===== src/rtl/fetch_pkg.sv =====
// Shared fetch-stage constants and the PC alignment helper.
package fetch_pkg;

  localparam int PC_W = 32;
  localparam logic [PC_W-1:0] PC_STEP = 32'd4;
  localparam logic [PC_W-1:0] RESET_PC_DEFAULT = 32'h0000_0000;

  // Instructions are word aligned, so the two low address bits are dropped.
  function automatic logic [PC_W-1:0] align(input logic [PC_W-1:0] addr);
    return {addr[PC_W-1:2], 2'b00};
  endfunction

endpackage


===== src/rtl/sat_counter.sv =====
// Up-counter that sticks at all-ones instead of wrapping.
module sat_counter #(
  parameter int W = 16
) (
  input  logic         clk,
  input  logic         rst,
  input  logic         inc,
  output logic [W-1:0] count
);

  logic [W-1:0] count_reg;

  // Count up on inc, stop once every bit is set.
  always_ff @(posedge clk) begin
    if (rst) begin
      count_reg <= '0;
    end else if (inc && (count_reg != {W{1'b1}})) begin
      count_reg <= count_reg + 1'b1;
    end
  end

  assign count = count_reg;

endmodule


===== src/rtl/fetch_pc_gen.sv =====
// Fetch PC generator: picks redirect / BTB target / PC+4 and fills IF/ID.
module fetch_pc_gen
  import fetch_pkg::*;
#(
  parameter logic [31:0] RESET_PC = RESET_PC_DEFAULT,
  parameter int          CNT_W    = 16
) (
  input  logic             clk,
  input  logic             rst,
  input  logic             stall,
  input  logic             imem_ready,
  input  logic             redirect,
  input  logic [31:0]      redirect_pc,
  input  logic             btb_valid,
  input  logic             btb_taken,
  input  logic [31:0]      btb_target,
  output logic [31:0]      pc,
  output logic             id_valid,
  output logic [31:0]      id_pc,
  output logic             id_pred_taken,
  output logic [31:0]      id_pred_target,
  output logic [CNT_W-1:0] redirect_cnt,
  output logic [CNT_W-1:0] pred_taken_cnt
);

  logic [PC_W-1:0] pc_reg;
  logic [PC_W-1:0] pc_next;
  logic            id_valid_reg;
  logic [PC_W-1:0] id_pc_reg;
  logic            id_pred_taken_reg;
  logic [PC_W-1:0] id_pred_target_reg;

  logic            pred_hit;
  logic            advance;
  logic            held;
  logic [PC_W-1:0] target_aligned;

  assign pred_hit       = btb_valid & btb_taken;
  assign held           = stall | ~imem_ready;
  assign advance        = ~stall & imem_ready & ~redirect;
  assign target_aligned = align(btb_target);

  // Next-PC select; redirect beats a stall so EX corrections are never lost.
  always_comb begin
    pc_next = pc_reg;
    if (redirect) begin
      pc_next = align(redirect_pc);
    end else if (held) begin
      pc_next = pc_reg;
    end else if (pred_hit) begin
      pc_next = target_aligned;
    end else begin
      pc_next = pc_reg + PC_STEP;
    end
  end

  // Fetch PC register; pc is a pure register output so BTB lookups see no loop.
  always_ff @(posedge clk) begin
    if (rst) begin
      pc_reg <= align(RESET_PC);
    end else begin
      pc_reg <= pc_next;
    end
  end

  // IF/ID boundary: squash on redirect, freeze on stall, bubble when imem is busy.
  always_ff @(posedge clk) begin
    if (rst) begin
      id_valid_reg       <= 1'b0;
      id_pc_reg          <= '0;
      id_pred_taken_reg  <= 1'b0;
      id_pred_target_reg <= '0;
    end else if (redirect) begin
      id_valid_reg <= 1'b0;
    end else if (stall) begin
      id_valid_reg <= id_valid_reg;
    end else if (!imem_ready) begin
      id_valid_reg <= 1'b0;
    end else begin
      id_valid_reg       <= 1'b1;
      id_pc_reg          <= pc_reg;
      id_pred_taken_reg  <= pred_hit;
      id_pred_target_reg <= pred_hit ? target_aligned : '0;
    end
  end

  sat_counter #(.W(CNT_W)) u_redirect_cnt (
    .clk   (clk),
    .rst   (rst),
    .inc   (redirect),
    .count (redirect_cnt)
  );

  sat_counter #(.W(CNT_W)) u_pred_taken_cnt (
    .clk   (clk),
    .rst   (rst),
    .inc   (advance & pred_hit),
    .count (pred_taken_cnt)
  );

  assign pc             = pc_reg;
  assign id_valid       = id_valid_reg;
  assign id_pc          = id_pc_reg;
  assign id_pred_taken  = id_pred_taken_reg;
  assign id_pred_target = id_pred_target_reg;

endmodule


===== config.mk =====
export PLATFORM = ihp-sg13g2
export DESIGN_NAME = fetch_pc_gen
export DESIGN_NICKNAME = d
export VERILOG_FILES = /design/src/rtl/fetch_pkg.sv /design/src/rtl/sat_counter.sv /design/src/rtl/fetch_pc_gen.sv
export SDC_FILE = /design/constraint.sdc
export NUM_CORES = 1
export LEC_CHECK = 0
export BUFFER_PORTS_ARGS = -buffer_cell sg13g2_buf_2
export CAP_MARGIN = 20
export CORE_MARGIN = 17
export CORE_UTILIZATION = 46
export DETAILED_ROUTE_END_ITERATION = 8
export GPL_TIMING_DRIVEN = 0
export PLACE_DENSITY = 0.71
export SETUP_SLACK_MARGIN = 0.1
export SLEW_MARGIN = 20
export SYNTH_ARGS = -nofsm -noshare
export SYNTH_HDL_FRONTEND = slang
export SYNTH_SLANG_ARGS = --single-unit

===== constraint.sdc =====
create_clock -name clk -period 3.7 [get_ports clk]
set_input_delay 0 -clock clk [delete_from_list [all_inputs] [get_ports clk]]
set_output_delay 0 -clock clk [all_outputs]
set_load 0.005 [all_outputs]

==> results by stage, run 1 <==
Logic synthesis:
- The average cell area after synthesis is 15.4 um2.
- In the synthesized netlist the dominant register cell turns out to be dfrbpq_1.
- In this run, synthesis produced a sequential element count of 128.
- After synthesis, the netlist uses 35 different library cells.
- Counting every instance in the synthesized netlist gives 827.
- Of the post-synthesis cell area, the dominant cell type holds 0.494.
- The biggest area contributor in the post-synthesis netlist is dfrbpq_1.
- Sorting the synthesized cells by area gives the leading types as dfrbpq_1, nand2_1, a21oi_1.
- The share of the Yosys chip area taken by registers is 0.494.
- Yosys instantiated no cell more often than nand2_1.
- For this run, the number of Yosys warnings is 1.
- The synthesized netlist occupies a cell area of 12,700 um2.
- Counting instances in the post-synthesis netlist gives the leading cell types as nand2_1, dfrbpq_1, a21oi_1.

CTS:
- The clock transition at the registers of the reported paths is 30 ps.
- The later pin in the worst-skew pair is clocked with a latency of 370 ps.
- The number of buffers on the longest clock path is 3.
- The clock tree root buffer cell is buf_8.
- For this design, the sink count on the clock tree is 128.
- The number of gates resized after CTS is 0.
- The number of levels in the clock H-tree is 5.
- The total clock buffers created by CTS is 49.
- Hold repair after CTS inserted 67 buffers.
- The CTS tree is done.
- After clock tree synthesis, the setup repair step added 0 buffers.

Placed design:
- In this run the tool buffered the top-level ports with 193 buffer cells.
- The area after detailed placement is 15,700 um2.
- The total half-perimeter wirelength after legalization and detailed placement is 29,100 um.
- The final weighted congestion in routability-driven placement is 0.537.

GRT:
- The first global-routing pass estimated 54,600 um of wire.
- The initial antenna violation count was 0.
- The pin count of the biggest net entering global routing is 17.
- For this run the aggregate overflow at the end of global routing stands at 0.
- For this run, the total global-route usage over all layers was measured as 0.123.
- The via count of the first global-routing pass is 7,464.

Floorplanning:
- The width of the die is 200 um.
- The top-level I/O count is 201.
- In this run the vertical extent of the chip is 200 um.
- The total area inside the core boundary comes to 26,900 um2.
- The design received a total of 0 well taps at floorplan.
- For this configuration, the core starts out at a cell density of 0.472.
- The die covers 40,100 um2.
- The placement row count is 43.

Power and ir drop:
- The largest voltage drop on the vdd net is 7.95 mV.
- Summed over all cells, the static leakage comes to 656 nW.
- The internal portion of the total power is 0.00332 W.
- For this design the total switching power over the nets is 0.000697 W.
- Of the total power, the share spent switching nets is 0.173.
- The sequential cell fraction of total power is 0.483.
- The power density of the placed cells is 219 nW/um2.
- The share of total power dissipated in combinational logic is 0.069.
- The share of total power dissipated in the clock network is 0.448.

STA:
- The clock arrives with 5.22 ps of skew.
- The final setup TNS is 0 ps.
- Setup repair after global routing left no endpoint under its margin.
- The final critical-path share of the clock period is 0.531.
- At the pin with the least slew margin, the transition time is 337 ps.
- The max-fanout violation count is 1.
- Measured against its own limit, the worst slew margin works out to 0.866.
- The final-report hold violation count is 0.
- The max-slew violation count is 0.
- Setup violations remaining at the end of the flow were counted as 0.
- The top achievable clock speed is 509 MHz.
- Counting I/O delays and the setup requirement, the final critical path takes 1960 ps.

Setup path:
- The kind of end point of the critical path is a flop.
- Among all stages on the critical path, the largest delay is contributed by dlygate4sd3_1.
- The worst setup path startpoint is pc[3].
- Grouping stages by cell kind, the critical path spends the most delay in buffers and inverters.
- The endpoint identified for the worst register-to-register timing path is pc[29].
- The most critical setup path has its endpoint at pc[29].
- The worst reg-to-reg setup slack is 1740 ps.
- On the worst path, the slowest cell contributes a delay of 370 ps.
- The number of buffers and inverters on the critical path is 4.
- The startpoint identified for the worst register-to-register timing path is pc[3].
- The number of cells on the worst reg-to-reg path is 9.
- The critical-path maximum fanout is 8.
- The arrival time at the worst endpoint is 2210 ps.
- The worst setup path is launched from a flop.
- The category of the most critical setup path is flop to flop.
- Counting buffers and inverters, the worst setup path is 9 cells deep.
- The signal on the critical path passes through and4_1 > buf_8 > nand3_1 > buf_2 > buf_1 > nor4_2 > mux2_1 > a21o_1 > dlygate4sd3_1.
- STA puts the critical path data required time at 3950 ps.

Drt:
- Using the TritonRoute via totals, the vias-per-cell ratio works out to 5.74.
- The final antenna-violating net count is 0.
- The iteration count of the initial detailed-routing pass is 4.
- For this run, design rule violations remaining after detail routing come to 0.
- The number of vias after detailed routing is 7,549.
- Dividing the detail-routed wire length by the instance count gives 28.4 um.
- The wire length after detailed routing is 37,300 um.
- The iteration-0 DRC count of the detailed router is 513.

Final layout:
- Of the cells placed in the final design, the portion with a size suffix greater than 1 is 0.208.
- After the last flow step, the layout net total stands at 1,388.
- The total non-filler cell area in the finished layout is 18,300 um2.
- From synthesis to final layout, the design area changed by 44.5%.
- 0 antenna diodes ended up in the layout.

Job:
- The max-capacitance violation count is 0.

Run status:
- The checks that failed: fanout limit.
- The flow ran to the end, but the final reports show violations.

Hold path:
- The min-delay analysis places its worst path in the category input pin to flop.
final cells by class:
type,count,area (um2)
buffer,78,640
clock buffer,49,1500
fill,1355,8570
inverter,26,142
multi-input combinational,593,5630
sequential,128,6270
tie,130,943
timing repair buffer,311,3220
cell usage in the layout, fill, tap and decap left out, types with 7 or more instances in the layout:
cell type      synthesis  layout
buf_8                  2      35
nor4_2                10      10
inv_1                 26      26
buf_1                 59     110
nor2_1                47      47
nor4_1                14      14
nor2b_1                9       9
buf_2                 15     208
nand4_1               13      13
dlygate4sd3_1          0      67
o21ai_1               30      30
and2_1                12      12
a221oi_1               9       9
nand2_1              144     144
a21oi_1               93      93
nor3_1                25      25
dfrbpq_1             128     128
xnor2_1               29      29
buf_16                 0      16
xor2_1                 7       7
tiehi                  1     128
nand3_1               92      92
nand2b_1              17      17
metal layers:
| metal | routed length (um) | global-route usage | vias to the layer above |
|---|---|---|---|
| Metal4 | 2440 | 0.0101 | 0 |
| Metal5 | 0 | 0 | - |
| Metal3 | 16600 | 0.194 | 338 |
| Metal1 | - | - | 3784 |
| Metal2 | 18200 | 0.299 | 3427 |
through the flow:
step / instances / hold slack, ps / worst slack, ps / util / total power [W]
global placement: 1148 / 192 / 2180 / 0.571 / 0.00216
CTS: 1315 / 22.2 / 1760 / 0.682 / 0.00402
floorplan: 955 / 109 / 2380 / - / 0.00206
global route: 1315 / 32.4 / 1650 / 0.682 / 0.00412
detailed placement: 1199 / 198 / 2090 / 0.585 / 0.00218
finish: 1315 / 29.0 / 1740 / 0.682 / 0.00402
worst min path at each step:
stage                     from            endpoint  depth (start not counted)
6_report       redirect_pc[26]              pc[26]                          4
2_1_floorplan   btb_target[10]  id_pred_target[10]                          2
3_5_place_dp    btb_target[23]  id_pred_target[23]                          3
3_3_place_gp    btb_target[19]  id_pred_target[19]                          3
5_1_grt              btb_valid              pc[31]                          4
4_1_cts        redirect_pc[26]              pc[26]                          4
power groups by stage:
stage / registers, W / logic (W) / clock network [W]
final: 0.00194 / 0.000277 / 0.00180
after global routing: 0.00194 / 0.000301 / 0.00188
after CTS: 0.00194 / 0.000270 / 0.00181
after detailed placement: 0.00195 / 0.000225 / 0
after global placement: 0.00195 / 0.000209 / 0
after floorplan: 0.00195 / 0.000113 / 0
kinds of logic (layout without fill, tap and decap cells):
family / count (synthesis) / in the layout / share of synthesized area
simple gates: 408 / 408 / 0.285
flops: 128 / 128 / 0.494
xor+xnor: 36 / 36 / 0.0411
mux: 6 / 6 / 0.00857
buf+inv: 104 / 464 / 0.0616
compound gates: 143 / 143 / 0.108
other cells: 2 / 130 / 0.00114
worst min-delay path: stages:
cell	delay [ps]
buf_2	70
nand2b_1	110
a221oi_1	120
nor4_1	60
(Power assumes the default switching activity.)
==> run 2, diff against run 1 <==
--- a/config.mk
+++ b/config.mk
@@ -11,7 +11,7 @@
 export CORE_UTILIZATION = 46
 export DETAILED_ROUTE_END_ITERATION = 8
 export GPL_TIMING_DRIVEN = 0
-export PLACE_DENSITY = 0.71
+export PLACE_DENSITY = 0.74
 export SETUP_SLACK_MARGIN = 0.1
 export SLEW_MARGIN = 20
 export SYNTH_ARGS = -nofsm -noshare
==> constraint.sdc (replaced) <==
create_clock -name clk -period 1.75 [get_ports clk]
set_input_delay 0 -clock clk [delete_from_list [all_inputs] [get_ports clk]]
set_output_delay 0 -clock clk [all_outputs]
set_load 0.005 [all_outputs]
==> run 2 against run 1 <==
  * Flip-flop and latch count is the same
  * Design area grew 0.32%
  * Largest cell class unchanged
  * Worst setup slack worse by 1600 ps
  * Clock power grew 110%
  * Register-to-register slack got worse by 1600 ps
  * Global-route usage grew 0.071 points
  * Hold slack about the same
  * Wire length is essentially flat
  * The run still ends with fanout limit unresolved
  * Via count decreased by 0.54%
==> results by stage, run 2 (synthesized netlist as in run 1, its figures left out) <==
CTS:
- The CTS tree is done.
- Clock-pin slew was measured on the worst setup and hold paths at 30 ps.
- The number of sinks driven by the clock tree is 128.
- The total clock buffers created by CTS is 49.
- The insertion delay of the later-clocked pin in the worst-skew pair is 370 ps.
- The H-tree generated during clock tree synthesis spans 5 levels.
- The number of buffers on the longest clock path is 3.
- The clock tree root buffer cell is buf_8.
- The post-CTS setup buffer count is 0.

Job:
- Across the run, the number of max-cap violations was 0.

STA:
- The final-report hold violation count is 0.
- Setup slack closes at 155 ps.
- The max-fanout violation count came to 1.
- Derived from the worst setup path, the maximum achievable clock frequency is 627 MHz.
- Setup repair after global routing left no endpoint under its margin.
- The worst hold-check slack is 28.8 ps.
- The setup violation total in the final timing report is 0.
- In the finished design, the share of the clock period the worst path needs comes to 0.911.
- On the final layout, the worst clock skew is 6.63 ps.
- Setup total negative slack on the finished layout was measured at 0 ps.
- For the pin with the worst max-slew slack, the measured transition is 332 ps.
- In this run the tightest slew margin relative to its limit is 0.868.
- The max-slew violation count is 0.
- The minimum period implied by the final worst setup slack is 1600 ps.

Final layout:
- The share of cells above drive strength 1 is 0.217.
- In the final design database the tool counted 1,389 nets.
- The library cell used most frequently in the layout, excluding fill and tap cells, is buf_2.
- The total inserted antenna cells is 0.
- Relative to the synthesized area, the layout overhead comes to 44.9%.
- The fill cell instance count of the final layout is 1,319.
- The top cell types in the final layout, fill and taps aside, are buf_2, nand2_1, dfrbpq_1, tiehi, buf_1.

Power and ir drop:
- Of the total power, the clock network draws 0.447.
- Of the total power, registers draw 0.483.
- In this run the power spent charging and discharging nets is 0.00146 W.
- For this design the ratio of total power to cell area is 461 nW/um2.
- The share of total power dissipated in combinational logic is 0.070.
- The total design power is 0.00848 W.
- The static power due to leakage is 655 nW.
- IR analysis of the VDD net gives a maximum drop of 26.2 mV.
- The internal portion of the total power is 0.00702 W.
- Of the total power, the share spent switching nets is 0.172.

Drt:
- The wire length after detailed routing is 37,300 um.
- The number of vias after detailed routing is 7,508.
- In the routed design, unresolved DRC markers number 0.
- In the routed layout, each cell is associated on average with a via count of 5.71.
- The final antenna-violating net count is 0.
- Dividing the detail-routed wire length by the instance count gives 28.3 um.
- The iteration-0 DRC count of the detailed router is 507.
- The first TritonRoute pass finished after 4 iterations.

Hold path:
- The min-delay analysis places its worst path in the category input pin to flop.

Floorplanning:
- The initial standard-cell utilization of the core is 0.472.
- Measured along the y axis, the die boundary spans 200 um.
- For this floorplan the total number of well-tap instances is 0.
- The total die area is 40,100 um2.
- In this run the standard cell core region covers 26,900 um2.
- The die is 200 um wide.
- The floorplan has 43 rows.
- 201 I/O pins were placed.

GRT:
- The pin count of the biggest net entering global routing is 17.
- The via count of the first global-routing pass came to 7,573.
- The initial antenna violation count was 0.
- The first global-routing pass estimated 55,200 um of wire.
- The total global routing overflow is 0.
- The all-layer global routing usage is 0.123.

Setup path:
- Traced cell by cell, the critical path runs through dlygate4sd3_1 > buf_2 > and2_1 > buf_1 > buf_2 > buf_2 > buf_2 > buf_1 > buf_1 > buf_2 > nand3_1 > a21oi_1.
- On the critical path, the stage with the largest delay is an instance of dlygate4sd3_1.
- The largest stage delay on the critical path is 360 ps.
- The most used cell along the critical path is buf_2.
- STA classifies the critical path endpoint as a flop.
- The startpoint class of the critical path is an input pin.
- The category of the most critical setup path is input pin to flop.
- For the worst setup path, the data arrival time is 1830 ps.
- Of all nets on the critical path, the largest fanout is 8.
- STA puts the critical path data required time at 1990 ps.

Placed design:
- The final weighted congestion in routability-driven placement is 0.536.
- The count of input and output buffers is 193.
- The total half-perimeter wirelength after legalization and detailed placement is 29,200 um.
- Prior to clock tree synthesis, the placed netlist has a worst setup slack of 108 ps.

Run status:
- The flow ran to the end, but the final reports show violations.
- The checks that failed: fanout limit.
[run 2: changes by cell type in the layout (fill, tap and decap cells not counted)]
| cell | change |
|---|---|
| buf_1 | -10 |
| dlygate4sd3_1 | +1 |
| nor3_2 | +1 |
| buf_2 | +9 |
| nor3_1 | -1 |
| buf_4 | +1 |
| nor4_1 | -1 |
| nor4_2 | +1 |
[run 2: power groups by stage]
stage                     Clock [W]  Combinational, W  Sequential, W
after detailed placement          0          0.000475        0.00413
after CTS                   0.00381          0.000571        0.00410
after global placement            0          0.000441        0.00413
after global routing        0.00397          0.000640        0.00411
after floorplan                   0          0.000238        0.00412
final                       0.00379          0.000590        0.00410
[run 2: critical path, delay by kind of cell]
family,cells,cell delay [ps]
and+or+nand+nor,2,220
buffers and inverters,9,1500
AOI/OAI and AO/OA,1,90
[run 2: layer usage]
| layer | global-route usage | wire [um] | vias to the layer above |
|---|---|---|---|
| Metal1 | - | - | 3788 |
| Metal2 | 0.303 | 18500 | 3407 |
| Metal3 | 0.193 | 16400 | 311 |
| Metal4 | 0.00946 | 2290 | 2 |
| Metal5 | 0.000794 | 62 | - |
[run 2: final timing paths]
check | from | endpoint | slack (ps) | cells past startpoint
worst min-delay path | redirect_pc[25] | pc[25] | 30 | 4
worst min register to register | id_pc[20] | id_pc[20] | 290 | 2
worst max-delay path | btb_valid | id_pred_target[30] | 150 | 12
worst max register to register | pc[3] | pc[31] | 150 | 8
[run 2: final cells by class]
cell class | count | area (um2) | share of cell area
Clock buffer | 49 | 1500 | 0.0817
Multi-Input combinational cell | 593 | 5650 | 0.307
Sequential cell | 128 | 6270 | 0.341
Buffer | 78 | 644 | 0.0350
Timing Repair Buffer | 312 | 3250 | 0.177
Tie cell | 130 | 943 | 0.0513
Inverter | 26 | 142 | 0.00769
[run 2: through the flow]
stage               utilization  area (um2)  std cells
floorplan                     -       13600        955
global placement          0.571       15400       1148
finish                    0.684       18400       1316
global route              0.684       18400       1316
CTS                       0.682       18400       1316
detailed placement        0.585       15700       1199
[run 2: repair_timing]
| item | CTS | global route |
|---|---|---|
| resized for setup | 0 | 13 |
| hold endpoints to repair | 60 | 0 |
| hold buffers | 68 | 0 |
| setup endpoints to repair | 0 | 38 |
==> run 3, diff against run 2 <==
--- a/config.mk
+++ b/config.mk
@@ -11,6 +11,7 @@
 export CORE_UTILIZATION = 46
 export DETAILED_ROUTE_END_ITERATION = 8
 export GPL_TIMING_DRIVEN = 0
+export MAX_ROUTING_LAYER = Metal4
 export PLACE_DENSITY = 0.74
 export SETUP_SLACK_MARGIN = 0.1
 export SLEW_MARGIN = 20
==> run 3 against run 2 <==
  * Utilization about the same
  * Hold slack got worse by 13 ps
  * Flip-flop and latch count unchanged
  * Non-clock buffer count unchanged
  * Clock power about the same
  * Wire length increased by 0.15%
  * Sequential share of layout area about the same
  * Largest power group unchanged
  * Register-to-register slack improved by 20 ps
  * Design area about the same
  * Combinational power about the same
  * The run still ends with fanout limit unresolved
  * Clock skew about the same
  * Worst setup slack got worse by 12 ps
==> results by stage, run 3 (synthesized netlist as in run 1, its figures left out) <==
Drt:
- Before antenna repair, the detailed router went through 4 iterations.
- The number of remaining DRC errors is 0.
- The wire length after detailed routing is 37,400 um.
- In the routed layout, each cell is associated on average with a via count of 5.72.
- In this run the remaining antenna-violating nets after routing total 0.
- The average wire per cell in the routed design is 28.4 um.
- The iteration-0 DRC count of the detailed router is 580.
- The number of vias after detailed routing is 7,524.

STA:
- Setup repair after global routing left no endpoint under its margin.
- The worst setup skew after layout is 6.47 ps.
- The max-fanout violation count is 1.
- In the final timing run, aggregate negative setup slack is 0 ps.
- The transition time of the tightest slew-check pin is 333 ps.
- For this run, the top clock speed supported by timing is 622 MHz.
- The worst-case setup margin in the final layout is 143 ps.
- The final-report hold violation count is 0.
- The remaining max-slew budget at the tightest pin is 0.867.
- The minimum period implied by the final worst setup slack is 1610 ps.
- Setup violations remaining at the end of the flow were counted as 0.
- The max-slew violation count was 0.
- In the finished design, the share of the clock period the worst path needs comes to 0.919.

CTS:
- Buffers inserted during clock tree synthesis total 49.
- Once the clock tree was built, the setup fixing pass inserted 0 buffers.
- The number of sinks driven by the clock tree is 128.
- The H-tree was split into 5 levels.
- The CTS tree is done.
- The clock reaches the later pin of the worst-skew pair after 370 ps.
- Clock-pin slew was measured on the worst setup and hold paths at 20 ps.
- The number of buffers on the longest clock path is 3.
- The clock tree root buffer cell is buf_8.

Power and ir drop:
- Dividing total power by cell area gives a power density of 461 nW/um2.
- The net switching power is 0.00147 W.
- Internal power comes to 0.00702 W.
- Of the total power, combinational logic draws 0.069.
- The worst-case IR drop observed on VDD is 26.5 mV.
- The total design power is 0.00849 W.
- Summed over all cells, the static leakage comes to 655 nW.
- Of the total power, the share spent switching nets is 0.173.
- The sequential cell fraction of total power is 0.483.
- The portion of total power attributed to the clock network is 0.448.

Job:
- The max-capacitance violation count is 0.

Placed design:
- The total half-perimeter wirelength after legalization and detailed placement is 29,200 um.
- At the end of routability-driven placement, the weighted congestion stood at 0.670.
- The number of placed cells counting well taps is 1,199.
- OpenSTA, run right after detailed placement, puts the worst setup slack at 108 ps.
- The count of input and output buffers is 193.

GRT:
- The via count of the first global-routing pass is 7,632.
- The all-layer global routing usage is 0.171.
- The pin count of the biggest net entering global routing is 17.
- After global routing the overflow that remains totals 0.
- The first global-routing pass estimated 55,300 um of wire.
- The initial antenna violation count is 0.

Setup path:
- STA classifies the critical path endpoint as a flop.
- The worst setup path is launched from an input pin.
- The critical path contains buffers and inverters numbering 7 combined.
- The arrival time at the worst endpoint is 1850 ps.
- The worst setup path is of the input pin to flop kind.
- In this run the critical register-to-register path is launched from pc[3].
- The largest stage delay on the critical path is 400 ps.
- The cell family contributing the most delay on the critical path is buffers and inverters.
- The largest individual stage delay along the critical path comes from the cell dlygate4sd3_1.
- The critical-path maximum fanout is 8.
- The worst path required time is 1990 ps.
- The worst setup path startpoint is stall.
- Walking the worst path, the cells encountered are dlygate4sd3_1 > buf_2 > nor2b_1 > buf_1 > buf_2 > buf_2 > buf_1 > nand3_1 > nand3_1 > nand3_1 > dlygate4sd3_1 > o21ai_1.

Final layout:
- The layout overhead on the synthesized area is 44.9%.
- The most common cell after layout, fill and taps aside is buf_2.
- The number of antenna diodes in the final layout is 0.
- The end-of-flow core utilization is 0.684.
- The fill cell instance count of the final layout is 1,320.
- The number of standard cells in the layout, taps in and fillers out is 1,316.
- In the final layout, the share of cells above drive strength 1 is 0.216.
- The layout net count is 1,389.
- The top cell types in the final layout, fill and taps aside, are buf_2, nand2_1, dfrbpq_1, tiehi, buf_1.

Floorplanning:
- The placement row count is 43.
- The initial standard-cell utilization of the core is 0.472.
- The design received a total of 0 well taps at floorplan.
- From bottom edge to top edge, the die measures 200 um.
- The top-level I/O count is 201.
- The standard cell core area is 26,900 um2.
- In this run the horizontal extent of the chip is 200 um.
- The total die area is 40,100 um2.

Hold path:
- The startpoint of the worst hold path is redirect_pc[25].
- The class of the worst hold path is input pin to flop.

Run status:
- The checks that failed: fanout limit.
- The run finished, with violations left.
run 3: cell types whose count changed in the layout (fill, tap and decap cells not counted):
cell,change
buf_1,+2
buf_2,-2
run 3: tightest hold or removal path: stages:
cell and delay (ps):
buf_2 70, nand2_1 60, a21oi_1 80, or3_1 110
run 3: power groups by stage:
stage               combinational (W)  clock, W  sequential [W]
detailed placement           0.000475         0         0.00413
global placement             0.000441         0         0.00413
floorplan                    0.000238         0         0.00412
CTS                          0.000571   0.00381         0.00410
finish                       0.000588   0.00380         0.00410
global route                 0.000639   0.00397         0.00411
run 3: through the flow:
step / hold slack (ps) / cell area (um2)
floorplan: 109 / 13600
global placement: 193 / 15400
detailed placement: 197 / 15700
CTS: 11.5 / 18400
global route: 10.8 / 18400
finish: 15.6 / 18400
run 3: timing repair:
item | CTS | global route
resized for setup | 0 | 11
hold endpoints to repair | 60 | 0
setup endpoints to repair | 0 | 37
hold buffers | 68 | 0
run 3: cell type report:
class,instances,area (um2),area share
inverter,26,142,0.00769
timing repair buffer,312,3250,0.177
buffer,78,642,0.0349
sequential,128,6270,0.341
clock buffer,49,1500,0.0817
tie,130,943,0.0513
multi-input combinational,593,5650,0.307
run 3: worst paths after layout:
kind,endpoint,slack (ps),cells after the start
hold reg to reg,pc[0],290,1
hold / removal,pc[25],20,4
setup / recovery,pc[14],140,12
setup reg to reg,pc[31],170,8
run 3: layer usage:
layer   global-route usage  routed length, um  vias to the layer above
Metal5                   -                  0                        -
Metal3               0.194              16500                      336
Metal4              0.0119               2500                        0
Metal2               0.300              18400                     3403
Metal1                   -                  -                     3785
